==> src/rtl/prog_loader_pkg.sv <==
// rtl/prog_loader_pkg.sv - shared types and constants for the program loader
package prog_loader_pkg;

    typedef enum logic [2:0] {
        S_IDLE  = 3'd0,
        S_LOAD  = 3'd1,
        S_CHK   = 3'd2,
        S_FLUSH = 3'd3,
        S_RUN   = 3'd4,
        S_ERR   = 3'd5
    } state_t;

    localparam int INSTR_W        = 16;
    localparam int MAX_WORDS_DEF  = 2048;
    localparam int BYTES_PER_WORD = 2;
    localparam int CNT_W          = 12;

endpackage

==> src/rtl/prog_loader_if.sv <==
// rtl/prog_loader_if.sv - instruction stream in, instruction-memory write port out
interface prog_loader_if
    import prog_loader_pkg::*;
#(
    parameter int ADDR_W = 16
) ();

    logic [INSTR_W-1:0] in_data;
    logic               in_valid;
    logic               in_ready;
    logic [ADDR_W-1:0]  mem_addr;
    logic [INSTR_W-1:0] mem_wdata;
    logic               mem_we;

    modport master (
        output in_data, in_valid,
        input  in_ready, mem_addr, mem_wdata, mem_we
    );

    modport slave (
        input  in_data, in_valid,
        output in_ready, mem_addr, mem_wdata, mem_we
    );

endinterface

==> src/rtl/prog_loader_chksum.sv <==
// rtl/prog_loader_chksum.sv - 16-bit modular checksum accumulator (PROG_CHECKSUM_EN builds only)
`ifdef PROG_CHECKSUM_EN
module prog_chksum
    import prog_loader_pkg::*;
(
    input  logic               clk,
    input  logic               rstz,
    input  logic               i_clr,
    input  logic               i_add,
    input  logic [INSTR_W-1:0] i_data,
    output logic               o_zero
);

    logic [INSTR_W-1:0] r_acc;
    logic [INSTR_W-1:0] w_sum;

    // Zero flag includes the word on i_data so the checksum word can be judged on its own accept cycle.
    assign w_sum  = r_acc + i_data;
    assign o_zero = (w_sum == '0);

    always_ff @(posedge clk or negedge rstz) begin
        if (!rstz) begin
            r_acc <= '0;
        end else if (i_clr) begin
            r_acc <= '0;
        end else if (i_add) begin
            r_acc <= w_sum;
        end
    end

endmodule
`endif

==> src/rtl/prog_loader.sv <==
// rtl/prog_loader.sv - streams a program into instruction memory, then releases the core from reset.
// Optional trailing checksum word enabled by PROG_CHECKSUM_EN.
module prog_loader
    import prog_loader_pkg::*;
#(
    parameter int              ADDR_W     = 16,
    parameter int              MAX_WORDS  = MAX_WORDS_DEF,
    parameter logic [ADDR_W-1:0] START_ADDR = '0
) (
    input  logic              clk,
    input  logic              rstz,
    input  logic              ld_start,
    input  logic [CNT_W-1:0]  ld_len,
    prog_loader_if.slave      bus,
    output logic              cpu_rstz,
    output logic [ADDR_W-1:0] pc_init,
    output logic              busy,
    output logic              done,
    output logic              err
);

    state_t             r_state, w_state_nxt, w_start_dec;
    logic [CNT_W-1:0]   r_cnt, r_len;
    logic               r_we;
    logic [ADDR_W-1:0]  r_addr;
    logic [INSTR_W-1:0] r_wdata;
    logic               r_cpu_rstz, r_busy, r_done, r_err;
    logic               w_accept, w_last, w_load_clr, w_word_wr;

    assign bus.in_ready = (r_state == S_LOAD) || (r_state == S_CHK);
    assign w_accept     = bus.in_valid && bus.in_ready;
    assign w_word_wr    = w_accept && (r_state == S_LOAD);
    assign w_last       = (r_cnt == r_len - CNT_W'(1));

`ifdef PROG_CHECKSUM_EN
    logic w_sum_zero;

    prog_chksum u_chksum (
        .clk    (clk),
        .rstz   (rstz),
        .i_clr  (w_load_clr),
        .i_add  (w_word_wr),
        .i_data (bus.in_data),
        .o_zero (w_sum_zero)
    );
`endif

    // Decode of a load request, shared by IDLE, RUN and ERR.
    always_comb begin
        w_start_dec = S_LOAD;
        if (ld_len == '0) begin
`ifdef PROG_CHECKSUM_EN
            w_start_dec = S_CHK;
`else
            w_start_dec = S_RUN;
`endif
        end else if (32'(ld_len) > MAX_WORDS) begin
            w_start_dec = S_ERR;
        end
    end

    always_comb begin
        w_state_nxt = r_state;
        w_load_clr  = 1'b0;
        case (r_state)
            S_IDLE, S_RUN, S_ERR: begin
                if (ld_start) begin
                    w_state_nxt = w_start_dec;
                    w_load_clr  = 1'b1;
                end
            end
            S_LOAD: begin
                if (w_accept && w_last) begin
`ifdef PROG_CHECKSUM_EN
                    w_state_nxt = S_CHK;
`else
                    w_state_nxt = S_FLUSH;
`endif
                end
            end
`ifdef PROG_CHECKSUM_EN
            S_CHK: begin
                if (w_accept) begin
                    w_state_nxt = w_sum_zero ? S_FLUSH : S_ERR;
                end
            end
`endif
            S_FLUSH: w_state_nxt = S_RUN;
            default: w_state_nxt = S_IDLE;
        endcase
    end

    always_ff @(posedge clk or negedge rstz) begin
        if (!rstz) begin
            r_state <= S_IDLE;
        end else begin
            r_state <= w_state_nxt;
        end
    end

    // Status outputs are registered from the next state so they line up with the state they describe.
    always_ff @(posedge clk or negedge rstz) begin
        if (!rstz) begin
            r_cnt      <= '0;
            r_len      <= '0;
            r_we       <= 1'b0;
            r_addr     <= START_ADDR;
            r_wdata    <= '0;
            r_cpu_rstz <= 1'b0;
            r_busy     <= 1'b0;
            r_done     <= 1'b0;
            r_err      <= 1'b0;
        end else begin
            if (w_load_clr) begin
                r_cnt <= '0;
                r_len <= ld_len;
            end else if (w_word_wr) begin
                r_cnt <= r_cnt + CNT_W'(1);
            end
            r_we <= w_word_wr;
            if (w_word_wr) begin
                r_addr  <= START_ADDR + ADDR_W'(r_cnt) * ADDR_W'(BYTES_PER_WORD);
                r_wdata <= bus.in_data;
            end
            r_cpu_rstz <= (w_state_nxt == S_RUN);
            r_done     <= (w_state_nxt == S_RUN);
            r_err      <= (w_state_nxt == S_ERR);
            r_busy     <= (w_state_nxt == S_LOAD) || (w_state_nxt == S_CHK) ||
                          (w_state_nxt == S_FLUSH);
        end
    end

    assign bus.mem_we    = r_we;
    assign bus.mem_addr  = r_addr;
    assign bus.mem_wdata = r_wdata;
    assign cpu_rstz      = r_cpu_rstz;
    assign pc_init       = START_ADDR;
    assign busy          = r_busy;
    assign done          = r_done;
    assign err           = r_err;

endmodule

==> src/flat_wrapper.sv <==
// flat-port wrapper written by rule: the top's interface ports become plain ports
module prog_loader_flat import prog_loader_pkg::*;
#(
    parameter int              ADDR_W     = 16,
    parameter int              MAX_WORDS  = MAX_WORDS_DEF,
    parameter logic [ADDR_W-1:0] START_ADDR = '0
)
  (clk, rstz, ld_start, ld_len, cpu_rstz, pc_init, busy, done, err, bus_in_data, bus_in_valid, bus_in_ready, bus_mem_addr, bus_mem_wdata, bus_mem_we);
  prog_loader_if #(.ADDR_W(ADDR_W)) bus_i ();
  input  logic clk;
  input  logic rstz;
  input  logic ld_start;
  input  logic [CNT_W-1:0] ld_len;
  output logic cpu_rstz;
  output logic [ADDR_W-1:0] pc_init;
  output logic busy;
  output logic done;
  output logic err;
  input wire logic [$bits(bus_i.in_data)-1:0] bus_in_data;
  input wire logic [$bits(bus_i.in_valid)-1:0] bus_in_valid;
  output wire logic [$bits(bus_i.in_ready)-1:0] bus_in_ready;
  output wire logic [$bits(bus_i.mem_addr)-1:0] bus_mem_addr;
  output wire logic [$bits(bus_i.mem_wdata)-1:0] bus_mem_wdata;
  output wire logic [$bits(bus_i.mem_we)-1:0] bus_mem_we;
  assign bus_i.in_data = bus_in_data;
  assign bus_i.in_valid = bus_in_valid;
  assign bus_in_ready = bus_i.in_ready;
  assign bus_mem_addr = bus_i.mem_addr;
  assign bus_mem_wdata = bus_i.mem_wdata;
  assign bus_mem_we = bus_i.mem_we;
  prog_loader #(.ADDR_W(ADDR_W), .MAX_WORDS(MAX_WORDS), .START_ADDR(START_ADDR)) u_core (.clk(clk), .rstz(rstz), .ld_start(ld_start), .ld_len(ld_len), .bus(bus_i), .cpu_rstz(cpu_rstz), .pc_init(pc_init), .busy(busy), .done(done), .err(err));
endmodule
==> config.mk <==
export PLATFORM = ihp-sg13g2
export DESIGN_NAME = prog_loader_flat
export DESIGN_NICKNAME = d
export VERILOG_FILES = /design/src/rtl/prog_loader_pkg.sv /design/src/rtl/prog_loader_if.sv /design/src/rtl/prog_loader_chksum.sv /design/src/rtl/prog_loader.sv /design/src/flat_wrapper.sv
export SDC_FILE = /design/constraint.sdc
export NUM_CORES = 1
export LEC_CHECK = 0
export BUFFER_PORTS_ARGS = -buffer_cell sg13g2_buf_4
export CAP_MARGIN = 40
export CORE_MARGIN = 25
export CORE_UTILIZATION = 57
export DETAILED_ROUTE_END_ITERATION = 10
export PLACE_DENSITY = 0.94
export SLEW_MARGIN = 20
export SYNTH_ARGS = -nofsm -noshare
export SYNTH_HDL_FRONTEND = slang
export SYNTH_SLANG_ARGS = --single-unit
export TNS_END_PERCENT = 50
==> constraint.sdc <==
create_clock -name clk -period 2.1 [get_ports clk]
set_input_delay 0.105 -clock clk [delete_from_list [all_inputs] [get_ports clk]]
set_output_delay 0.105 -clock clk [all_outputs]
set_load 0.03 [all_outputs]
; Yosys cells after proc, flatten, opt, wreduce, memory -nomap -nowiden
; Cells that the tools add are included.
[totals]
elab_cells = 42
output_inout_bits = 54
inputBits = 32
regBits = 59
[op_classes]
order_cmp = 1
n_eq_ne = 11
add_sub_neg = 2
n_reduce_logical = 10
n_mux = 9
[ops]
columns = op, n
row1 = $mux W12, 2
row2 = $add A12 B1 Y12 const B, 1
row3 = $eq A12 B12 Y1, 1
row4 = $eq A3 B2 Y1 const B, 4
row5 = $eq A3 B3 Y1 const B, 4
row6 = $gt A12 B12 Y1 const B, 1
row7 = $logic_not A12 Y1, 1
row8 = $mux W3, 4
row9 = $sub A12 B1 Y12 const B, 1
row10 = $pmux W3 S3, 1
row11 = $eq A3 B1 Y1 const B, 2
row12 = $logic_and A1 B1 Y1, 3
row13 = $logic_not A3 Y1, 1
row14 = $logic_or A1 B1 Y1, 3
row15 = $reduce_or A3 Y1, 1
row16 = $mux W1, 2
row17 = $reduce_bool A2 Y1, 1

; Depth between registers and ports, before layout
; Gate-level depths: netlist (run 1).
[logic_depth]
ltp_word = 9
mapped_depth = 6
mapped_depth_nobuf = 5

; Worst setup path before layout (run 1)
; No wires, ideal clock.
[synth_timing]
path_kind = reg2reg
startpoint = reg u_core.r_state[1]
endpoint = reg u_core.r_cnt[11]
required_ns = 1.980
period_less_slack_ns = 1.065
path_stages_with_launch = 7
arrival_ns = 0.944
setup_ns = 0.120
path_buffers = 1
setup_slack_ns = 1.035
path_cell_list = dfrbpq_1 > buf_8 > nand2b_2 > nor4_2 > nand4_1 > xor2_1 > nor2_2
[synth_via]
elab_chain_cells = 5
word_cells_on_any_way = 12
cone_classes = eq/ne (4) / mux (2) / reduce/logical (6)
[synth_lines]
columns = element, line
row1 = "start, declared", prog_loader.sv:22  ; state_t r_state, w_state_nxt, w_start_dec;
row2 = "start signal, assigned", prog_loader.sv:97  ; r_state <= w_state_nxt;
row3 = "parallel branches: the longest is 5 deep, another holds $mux W12", --
row4 = "end signal, assigned", prog_loader.sv:118  ; r_cnt <= r_cnt + CNT_W'(1);
row5 = "end, declared", prog_loader.sv:23  ; logic [CNT_W-1:0] r_cnt, r_len;
; Parallel ways; which one is timed is not known.
; A chain may end at the register's enable or synchronous reset.

; Final worst setup path (run 1)
[layout_timing]
startpoint = reg u_core.r_state[2]
endpoint = reg u_core.r_wdata[4] (netlist: u_core.bus.mem_wdata[4])
[layout_via]
elab_chain_cells = 4
word_cells_on_any_way = 5
cone_classes = eq/ne (2) / reduce/logical (3)
[layout_lines]
columns = element, line
row1 = $eq A3 B1 Y1 or $eq A3 B2 Y1 (tied branches), "prog_loader.sv:30, prog_loader.sv:32"
row2 = $logic_or A1 B1 Y1, prog_loader.sv:30  ; assign bus.in_ready = (r_state == S_LOAD) || (r_state == S_CHK);
row3 = $logic_and A1 B1 Y1, prog_loader.sv:31  ; assign w_accept = bus.in_valid && bus.in_ready;
row4 = $logic_and A1 B1 Y1 *, prog_loader.sv:32  ; assign w_word_wr = w_accept && (r_state == S_LOAD);
row5 = "end signal, assigned", prog_loader.sv:123  ; r_wdata <= bus.in_data;
row6 = "end, declared", prog_loader.sv:26  ; logic [INSTR_W-1:0] r_wdata;
; Every way passes the cells marked *; elsewhere a longest branch is shown, timed or not.

==> results.sh, run 1 <==
export IMPL_routed_via_density=5.96
export IMPL_ir_worst_vdd_mv=6.18
export IMPL_ys_seq_elements=59
export IMPL_synth_seq_area_share_pct=56.4
export IMPL_syn_inst=250
export IMPL_grt_usage_pct=7.73
export IMPL_status="finished with violations"
export IMPL_slowest_delay_ns=0.38
export IMPL_grt_pass1_wl_um=17800
export IMPL_drt_iter0_drc=214
export IMPL_worstPathArrival_ns=1.80
export IMPL_firstDrtPassIters=4
export IMPL_clock_sinks=59
export IMPL_synth_ff_type="dfrbpq_1"
export IMPL_hold_violations=0
export IMPL_final_min_clock_period_ns=1.60
export IMPL_final_antenna_net_count=0
export IMPL_violations="max-fanout violations"
export IMPL_path_cells="nand2b_2, nor2_1, buf_2, buf_1, mux2_1"
export IMPL_nFillCells=262
export IMPL_worstSetupPathType="reg2reg"
export IMPL_ys_types=32
export IMPL_yosysWarningCount=1
export IMPL_insertion_delay_ns=0.33
export IMPL_cp_top_family="simple AND/OR/NAND/NOR gates"
export IMPL_clockRootBuffer="buf_4"
export IMPL_diodes=0
export IMPL_max_freq_mhz=626
export IMPL_synth_top_area_share_pct=56.4
export IMPL_initial_core_util_pct=60.1
export IMPL_antenna_found_initial=0
export IMPL_num_nets_final=404
export IMPL_grt_pass1_vias=2376
export IMPL_final_period_utilization_pct=76.0
export IMPL_tapCellCount=0
export IMPL_place_ws_ns=0.551
export IMPL_syn_to_final_growth_pct=36.7
export IMPL_drive_gt1_share_pct=23.7
export IMPL_drv_slew=0
export IMPL_postPlaceCellArea_um2=6110
export IMPL_clockBufferDepth=2
export IMPL_maxCapViolations=0
export IMPL_cts_tree="done"
export IMPL_drv_fanout=1
export IMPL_p_per_area_nw_per_um2=579
export IMPL_grt_max_degree=17
export IMPL_synth_largest_area_cell="dfrbpq_1"
export IMPL_setup_viol=0
export IMPL_num_vias=2234
export IMPL_final_area_um2=7010
export IMPL_yosysMostFrequentCell="dfrbpq_1"
export IMPL_yosys_top_cells_area="dfrbpq_1 (56%), mux2_1 (15%), xnor2_1 (3.4%)"
export IMPL_hpwl_um=8130
export IMPL_core_area_um2=8530
export IMPL_htreeDepth=4
export IMPL_clock_skew_ns=0.00599
export IMPL_die_w_um=145
export IMPL_start_kind="flip-flop"
export IMPL_numCtsBuffers=17
export IMPL_slew_headroom_pct=82.9
export IMPL_place_congestion=0.539
export IMPL_wl_per_cell_um=31.2
export IMPL_rsz0062_at_grt="false"
export IMPL_path_buf_inv=2
export IMPL_tns_ns=0
export IMPL_worst_slew_pin_slew_ns=0.430
export IMPL_postCtsResizedCells=0
export IMPL_die_h_um=145
export IMPL_syn_area_per_cell_um2=20.5
export IMPL_power_mw=4.06
export IMPL_rows=24
export IMPL_remaining_drc_errors=0
export IMPL_grt_overflow=0
export IMPL_synth_area_um2=5130
export IMPL_p_leak_nw=168
export IMPL_ioPinCount=86
export IMPL_io_buffers=65
export IMPL_dieArea_um2=21000
export IMPL_required_ns=2.30
export IMPL_routed_wirelength_um=11700
export IMPL_clk_pin_slew_ns=0.03
export IMPL_slowest_stage="nor2_1"
export IMPL_hold_class="in2reg"
export IMPL_synth_common_cells="dfrbpq_1 (59), mux2_1 (42), buf_1 (23), nor2_1 (20)"
export IMPL_end_kind="flip-flop"
export IMPL_crit_fanout=8
export IMPL_final_setup_worst_slack_ns=0.503
==> layout make-up <==
class | instances | area, µm² | share of cell area [%]
inverters | 6 | 32.7 | 0.466
tie cells | 20 | 145 | 2.07
clock buffers | 17 | 392 | 5.59
repair buffers | 112 | 1550 | 22.1
clock inverters | 5 | 27.2 | 0.388
flip-flops and latches | 59 | 2890 | 41.2
multi-input cells | 156 | 1970 | 28.1
==> worst reg2reg max path, stage by stage, from the launching register on <==
cell	delay (ns)
dfrbpq_1	0.21
nand2b_2	0.19
nor2_1	0.38
buf_2	0.24
buf_1	0.23
mux2_1	0.22
==> per-stage QoR <==
step,util [%],hold WS [ns],cells
finish,82.1,0.0337,375
CTS,82.1,0.0179,375
floorplan,-,0.201,269
global route,82.1,0.0294,375
global placement,71.6,0.271,324
detailed placement,71.6,0.281,324
==> repair_timing <==
action / in CTS / in global routing
setup buffers: 0 / 0
endpoints found under the setup margin: 0 / 0
hold buffers: 29 / 0
hold endpoints to repair: 33 / 0
==> state kept, by name, indices dropped and copies added (netlist names) <==
register,count
u_core.cpu_rstz,1
u_core.r_state,3
u_core.bus.mem_wdata,16
u_core.bus.mem_addr,12
u_core.r_len,12
u_core.err,1
u_core.bus.mem_we,1
u_core.r_cnt,12
u_core.busy,1
==> kinds of logic (layout without fill, tap and decap cells) <==
family | Yosys count | after routing | share of synthesized area, %
multiplexers | 42 | 42 | 14.9
AO/OA/AOI/OAI | 14 | 14 | 2.80
XOR/XNOR | 24 | 24 | 6.80
buffers and inverters | 34 | 140 | 5.06
AND/OR/NAND/NOR | 76 | 76 | 13.9
other | 1 | 20 | 0.142
flip-flops | 59 | 59 | 56.4
==> power by group <==
part	switching (mW)	total [mW]	internal, mW
registers	0.187	2.12	1.93
logic	0.491	1.03	0.540
clock network	0.330	0.909	0.579
total	1.01	4.06	3.05
==> layout by cell type (no fill, tap or decap), types with 3 or more instances in the layout <==
master | Yosys | routed
buf_1 | 23 | 16
nor4_1 | 6 | 6
o21ai_1 | 5 | 5
xnor2_1 | 12 | 12
inv_1 | 6 | 11
nand4_1 | 6 | 6
nor2_1 | 20 | 20
mux2_1 | 42 | 42
tielo | 1 | 20
dlygate4sd3_1 | 0 | 29
nor3_1 | 9 | 9
nand2_1 | 9 | 9
xor2_1 | 12 | 12
buf_8 | 1 | 16
a21oi_1 | 5 | 5
and2_1 | 3 | 3
buf_4 | 0 | 66
nor2b_1 | 9 | 9
dfrbpq_1 | 59 | 59
==> routing by layer <==
metal / wire length, µm / part of all wire, % / vias to the layer above / track usage (%)
Metal4: 343 / 2.9 / 2 / 0.193
Metal5: 4 / 0.034 / - / 0
Metal3: 5040 / 43 / 67 / 11.9
Metal2: 6310 / 54 / 1049 / 19.7
Metal1: - / - / 1116 / -
==> path summary, 6_finish.rpt <==
| kind | from | endpoint | slack, ns | depth (start not counted) |
|---|---|---|---|---|
| min reg2reg | u_core.bus.mem_wdata[15] | u_core.bus.mem_wdata[15] | 0.32 | 1 |
| min in group asynchronous | rstz | u_core.r_len[9] | 0.35 | 2 |
| min | ld_start | u_core.r_state[0] | 0.03 | 4 |
| max in group asynchronous | rstz | u_core.bus.mem_wdata[5] | 1.04 | 5 |
| max reg2reg | u_core.r_state[2] | u_core.bus.mem_wdata[4] | 0.50 | 5 |
| max | u_core.r_state[2] | u_core.bus.mem_wdata[4] | 0.50 | 5 |
No activity file was read; power rests on OpenSTA's default activity.
==> run 2: changes to the inputs <==
Settings changed: CORE_UTILIZATION 57 to 53, PLACE_DENSITY 0.94 to 0.89.
Clock period 2.1 ns to 1.65 ns, I/O delays scaled along.
==> results.sh, run 2 (synthesis results as in run 1) <==
export IMPL_clock_sinks=59
export IMPL_worst_slew_pin_slew_ns=0.330
export IMPL_grt_pass1_vias=2292
export IMPL_grt_usage_pct=7.37
export IMPL_drv_slew=0
export IMPL_firstDrtPassIters=4
export IMPL_setup_viol=0
export IMPL_start_kind="flip-flop"
export IMPL_numCtsBuffers=17
export IMPL_crit_fanout=7
export IMPL_worst_path_most_repeated_cell="buf_1"
export IMPL_p_int_mw=3.88
export IMPL_insertion_delay_ns=0.33
export IMPL_antenna_found_initial=0
export IMPL_die_h_um=148
export IMPL_metal3_usage_pct=11.1
export IMPL_path_cells="nand2b_2, nor2_1, buf_1, buf_1, mux2_1"
export IMPL_drive_gt1_share_pct=23.3
export IMPL_p_leak_nw=207
export IMPL_ioPinCount=86
export IMPL_io_buffers=65
export IMPL_worstSetupPathType="reg2reg"
export IMPL_rsz0062_at_grt="false"
export IMPL_diodes=0
export IMPL_initial_core_util_pct=55.7
export IMPL_place_congestion=0.547
export IMPL_end_kind="flip-flop"
export IMPL_grt_max_degree=17
export IMPL_htreeDepth=4
export IMPL_cts_tree="done"
export IMPL_use_metal2_pct=19.3
export IMPL_grt_pass1_wl_um=17200
export IMPL_p_per_area_nw_per_um2=734
export IMPL_hold_class="in2reg"
export IMPL_clk_pin_slew_ns=0.03
export IMPL_clockRootBuffer="buf_4"
export IMPL_final_min_clock_period_ns=1.34
export IMPL_power_mw=5.15
export IMPL_final_common_cell="buf_4"
export IMPL_final_period_utilization_pct=81.4
export IMPL_final_area_um2=7020
export IMPL_clock_skew_ns=0.00489
export IMPL_seq_power_share_pct=52.5
export IMPL_max_freq_mhz=744
export IMPL_required_ns=1.86
export IMPL_remaining_drc_errors=0
export IMPL_ir_worst_vdd_mv=7.11
export IMPL_wl_per_cell_um=30.2
export IMPL_clockBufferDepth=2
export IMPL_core_area_um2=9210
export IMPL_violations="max-fanout violations"
export IMPL_worstPathArrival_ns=1.55
export IMPL_routed_wirelength_um=11400
export IMPL_slowest_delay_ns=0.22
export IMPL_busiest_layer="Metal2"
export IMPL_die_w_um=148
export IMPL_tapCellCount=0
export IMPL_switching_share_pct=24.7
export IMPL_hpwl_um=8200
export IMPL_slew_headroom_pct=86.8
export IMPL_drv_fanout=1
export IMPL_slowest_stage="buf_1"
export IMPL_maxCapViolations=0
export IMPL_p_switching_mw=1.27
export IMPL_num_nets_final=406
export IMPL_tns_ns=0
export IMPL_layout_common_cells="buf_4 (66), dfrbpq_1 (59), mux2_1 (42), dlygate4sd3_1 (29)"
export IMPL_syn_to_final_growth_pct=37.0
export IMPL_grt_overflow=0
export IMPL_status="finished with violations"
export IMPL_final_antenna_net_count=0
export IMPL_routed_via_density=5.80
export IMPL_dieArea_um2=22000
export IMPL_num_vias=2186
export IMPL_cts_setup_buffers=0
export IMPL_rows=25
export IMPL_use_metal4_pct=0
export IMPL_drt_iter0_drc=132
export IMPL_clkPwrFrac_pct=22.5
export IMPL_largest_reg_flops=16
export IMPL_hold_violations=0
export IMPL_pwr_share_comb_pct=25.0
export IMPL_postPlaceCellArea_um2=6130
run 2: cell count changes in the layout (fill, tap and decap cells not counted), sizes merged:
cell / delta
buf: +2
run 2: worst paths after layout:
| kind | startpoint | cells past startpoint | end | slack, ns |
|---|---|---|---|---|
| max in group asynchronous | rstz | 4 | u_core.r_len[11] | 0.77 |
| min in group asynchronous | rstz | 2 | u_core.bus.mem_addr[7] | 0.34 |
| worst min-delay path | bus_in_valid | 5 | u_core.r_cnt[6] | 0.07 |
| worst max-delay path | u_core.r_state[2] | 5 | u_core.bus.mem_wdata[9] | 0.31 |
| worst min register to register | u_core.bus.mem_wdata[12] | 1 | u_core.bus.mem_wdata[12] | 0.32 |
| worst max register to register | u_core.r_state[2] | 5 | u_core.bus.mem_wdata[9] | 0.31 |
run 2: power by group through the flow:
stage	combinational (mW)	sequential, mW	clock, mW
after detailed placement	1.22	2.71	0
after global routing	1.38	2.75	1.24
final	1.29	2.70	1.16
after CTS	1.27	2.69	1.15
after floorplan	0.641	2.81	0
after global placement	1.18	2.69	0
run 2: repair_timing:
action / in CTS / in global routing
gates resized for setup: 0 / 0
hold buffers: 29 / 0
hold endpoints to repair: 32 / 0
run 2: metrics by stage:
step | setup WS, ns | std cells | utilization, % | hold WS [ns]
floorplan | 0.585 | 269 | - | 0.178
finish | 0.306 | 377 | 76.2 | 0.0679
detailed placement | 0.345 | 326 | 66.5 | 0.251
global placement | 0.420 | 326 | 66.5 | 0.248
global route | 0.219 | 377 | 76.2 | 0.0535
CTS | 0.342 | 377 | 76.2 | 0.0261
run 2: area by class of cell:
cell class | count | area, µm²
tie | 20 | 145
clock inverter | 5 | 27.2
sequential | 59 | 2890
timing repair buffer | 114 | 1560
fill | 335 | 2190
clock buffer | 17 | 392
inverter | 6 | 32.7
multi-input combinational | 156 | 1970
run 2: critical path, delay by kind of cell (launching register included):
kind,cells,cell delay (ns)
and+or+nand+nor,2,0.39
DFF,1,0.21
muxes,1,0.22
buffers and inverters,2,0.40
run 2: metal layers:
metal   wire, µm  vias to the layer above
Metal5         5                        -
Metal2      6370                     1010
Metal4       195                        2
Metal3      4830                       55
Metal1         -                     1119
==> run 3: changes to the inputs <==
Settings changed: ABC_AREA set to 1, CORE_UTILIZATION 53 to 47, PLACE_DENSITY 0.89 to 0.84.
Clock period 1.65 ns to 1.2 ns, I/O delays scaled along.
==> results.sh, run 3 <==
export IMPL_largest_reg_flops=16
export IMPL_tns_ns=-0.0265
export IMPL_synth_top_area_share_pct=57.5
export IMPL_postPlaceCellArea_um2=6200
export IMPL_htreeDepth=4
export IMPL_final_area_um2=7300
export IMPL_routed_via_density=5.17
export IMPL_place_ws_ns=-0.0647
export IMPL_worstReg2RegEnd="u_core.r_state[1]"
export IMPL_grt_overflow=0
export IMPL_metal4_length_um=208
export IMPL_io_buffers=65
export IMPL_end_kind="flip-flop"
export IMPL_hold_class="in2reg"
export IMPL_final_min_clock_period_ns=1.23
export IMPL_synth_common_cells="dfrbpq_1 (59), nor2_1 (37), nand2_1 (35), inv_1 (30), buf_1 (27)"
export IMPL_die_w_um=153
export IMPL_path_cells="nor2_2, nand4_1, nor3_2, buf_1, nand4_1, buf_4, nor2_1, nor2_2, nor2_2, nor2b_1"
export IMPL_layout_common_cells="buf_4 (68), dfrbpq_1 (55), buf_1 (37), inv_1 (31), nor2_1 (31)"
export IMPL_initial_core_util_pct=49.8
export IMPL_clockBufferDepth=2
export IMPL_final_common_cell="buf_4"
export IMPL_ys_types=22
export IMPL_slowest_stage="dfrbpq_2"
export IMPL_cts_tree="done"
export IMPL_synth_ff_type="dfrbpq_1"
export IMPL_drive_gt1_share_pct=28.6
export IMPL_whs_ns=0.0504
export IMPL_remaining_drc_errors=0
export IMPL_whs_endpoint="u_core.r_state[0]"
export IMPL_worst_slew_pin_slew_ns=0.232
export IMPL_syn_area_per_cell_um2=17.2
export IMPL_antenna_found_initial=0
export IMPL_clock_skew_ns=0.00352
export IMPL_r2r_start="u_core.r_len[1]"
export IMPL_syn_inst=292
export IMPL_ioPinCount=86
export IMPL_numCtsBuffers=17
export IMPL_power_mw=6.51
export IMPL_required_ns=1.41
export IMPL_final_antenna_net_count=0
export IMPL_dr_wl_metal3_um=5000
export IMPL_hpwl_um=8090
export IMPL_diodes=0
export IMPL_drt_iter0_drc=128
export IMPL_p_leak_nw=246
export IMPL_worstSetupPathType="reg2reg"
export IMPL_dieArea_um2=23500
export IMPL_p_per_area_nw_per_um2=891
export IMPL_die_h_um=153
export IMPL_hold_path_cell_count=4
export IMPL_start_kind="flip-flop"
export IMPL_ys_seq_elements=59
export IMPL_place_congestion=0.568
export IMPL_drv_fanout=1
export IMPL_synth_seq_area_share_pct=57.5
export IMPL_drv_slew=0
export IMPL_reg2regPathDepth=10
export IMPL_rsz0062_at_grt="true"
export IMPL_violations="max-fanout violations, negative setup slack"
export IMPL_maxCapViolations=0
export IMPL_crit_fanout=4
export IMPL_synth_largest_area_cell="dfrbpq_1"
export IMPL_yosys_top_cells_area="dfrbpq_1 (58%), mux2_1 (8.3%), nor2_1 (5.3%)"
export IMPL_wl_metal2_um=5860
export IMPL_final_period_utilization_pct=102
export IMPL_grt_pass1_vias=2356
export IMPL_clock_sinks=59
export IMPL_hold_violations=0
export IMPL_setup_viol=1
export IMPL_slew_headroom_pct=90.8
export IMPL_num_vias=2318
export IMPL_max_freq_mhz=815
export IMPL_final_setup_worst_slack_ns=-0.0265
export IMPL_grt_usage_pct=6.43
export IMPL_tapCellCount=0
export IMPL_yosysWarningCount=1
export IMPL_routed_wirelength_um=11100
export IMPL_worst_path_most_repeated_cell="nor2_2"
export IMPL_rows=26
export IMPL_grt_pass1_wl_um=16500
export IMPL_core_area_um2=10100
export IMPL_nFillCells=397
export IMPL_clockRootBuffer="buf_4"
export IMPL_r2r_setup_slack_ns=-0.03
export IMPL_ir_worst_vdd_mv=7.93
export IMPL_hp_start="ld_start"
export IMPL_syn_to_final_growth_pct=45.4
export IMPL_insertion_delay_ns=0.33
export IMPL_firstDrtPassIters=4
export IMPL_wl_per_cell_um=24.7
export IMPL_status="finished with violations"
export IMPL_yosysMostFrequentCell="dfrbpq_1"
export IMPL_num_nets_final=477
export IMPL_slowest_delay_ns=0.18
export IMPL_worstPathArrival_ns=1.43
export IMPL_clk_pin_slew_ns=0.03
export IMPL_grt_max_degree=17
export IMPL_synth_area_um2=5020
==> run 3: stage by stage <==
stage,utilization (%),std cells
6_report,72.4,448
5_1_grt,72.4,448
4_1_cts,71.3,446
3_5_place_dp,61.4,386
3_3_place_gp,61.4,386
2_1_floorplan,-,311
==> run 3: critical path: cells and delay by family (launching register included) <==
kind | cells | cell delay [ns]
buffers and inverters | 2 | 0.21
DFF | 1 | 0.18
and+or+nand+nor | 8 | 0.71
==> run 3: layer usage <==
layer   up-vias  share of wire, %  global-route usage [%]
Metal1     1265                 -                       -
Metal2     1018                53                    15.7
Metal3       35                45                    10.6
Metal4        0               1.9                       0
Metal5        -                 0                       0
==> run 3: final cells by class <==
class                      count  area, µm²  share of cell area (%)
inverter                      30        174                    2.38
clock buffer                  17        392                    5.37
timing repair buffer         143       1830                    25.1
sequential                    59       2900                    39.7
tie                           20        145                    1.99
multi-input combinational    174       1830                    25.1
clock inverter                 5       27.2                   0.373
==> run 3: worst max path at each step <==
stage / startpoint / cells after the start / end
2_1_floorplan: u_core.r_len[1] / 8 / u_core.r_state[1]
3_3_place_gp: u_core.r_state[2] / 13 / u_core.r_state[1]
3_5_place_dp: u_core.r_state[2] / 11 / u_core.r_cnt[9]
4_1_cts: u_core.r_state[2] / 13 / u_core.bus.mem_addr[5]
5_1_grt: u_core.r_len[1] / 10 / u_core.r_state[1]
6_report: u_core.r_len[1] / 10 / u_core.r_state[1]
==> run 3: cells by family (layout without fill, tap and decap cells) <==
| family | count (synthesis) | after routing | share of synthesized area (%) |
|---|---|---|---|
| simple gates | 112 | 112 | 18.3 |
| compound gates | 27 | 27 | 4.95 |
| mux | 23 | 23 | 8.31 |
| xor+xnor | 12 | 12 | 3.47 |
| buf+inv | 58 | 195 | 7.33 |
| other cells | 1 | 20 | 0.144 |
| flops | 59 | 59 | 57.5 |
==> run 3: power by group <==
group | internal (mW) | switching, mW | total, mW
clock | 1.01 | 0.586 | 1.60
combinational | 0.734 | 0.792 | 1.53
sequential | 3.21 | 0.167 | 3.38
==> run 3: timing repair <==
item                       4_1_cts  5_1_grt
setup endpoints to repair       18       18
hold endpoints to repair        32        0
setup buffers                    9        4
hold buffers                    29        0
pin swaps                        3        3
resized for setup               11       22
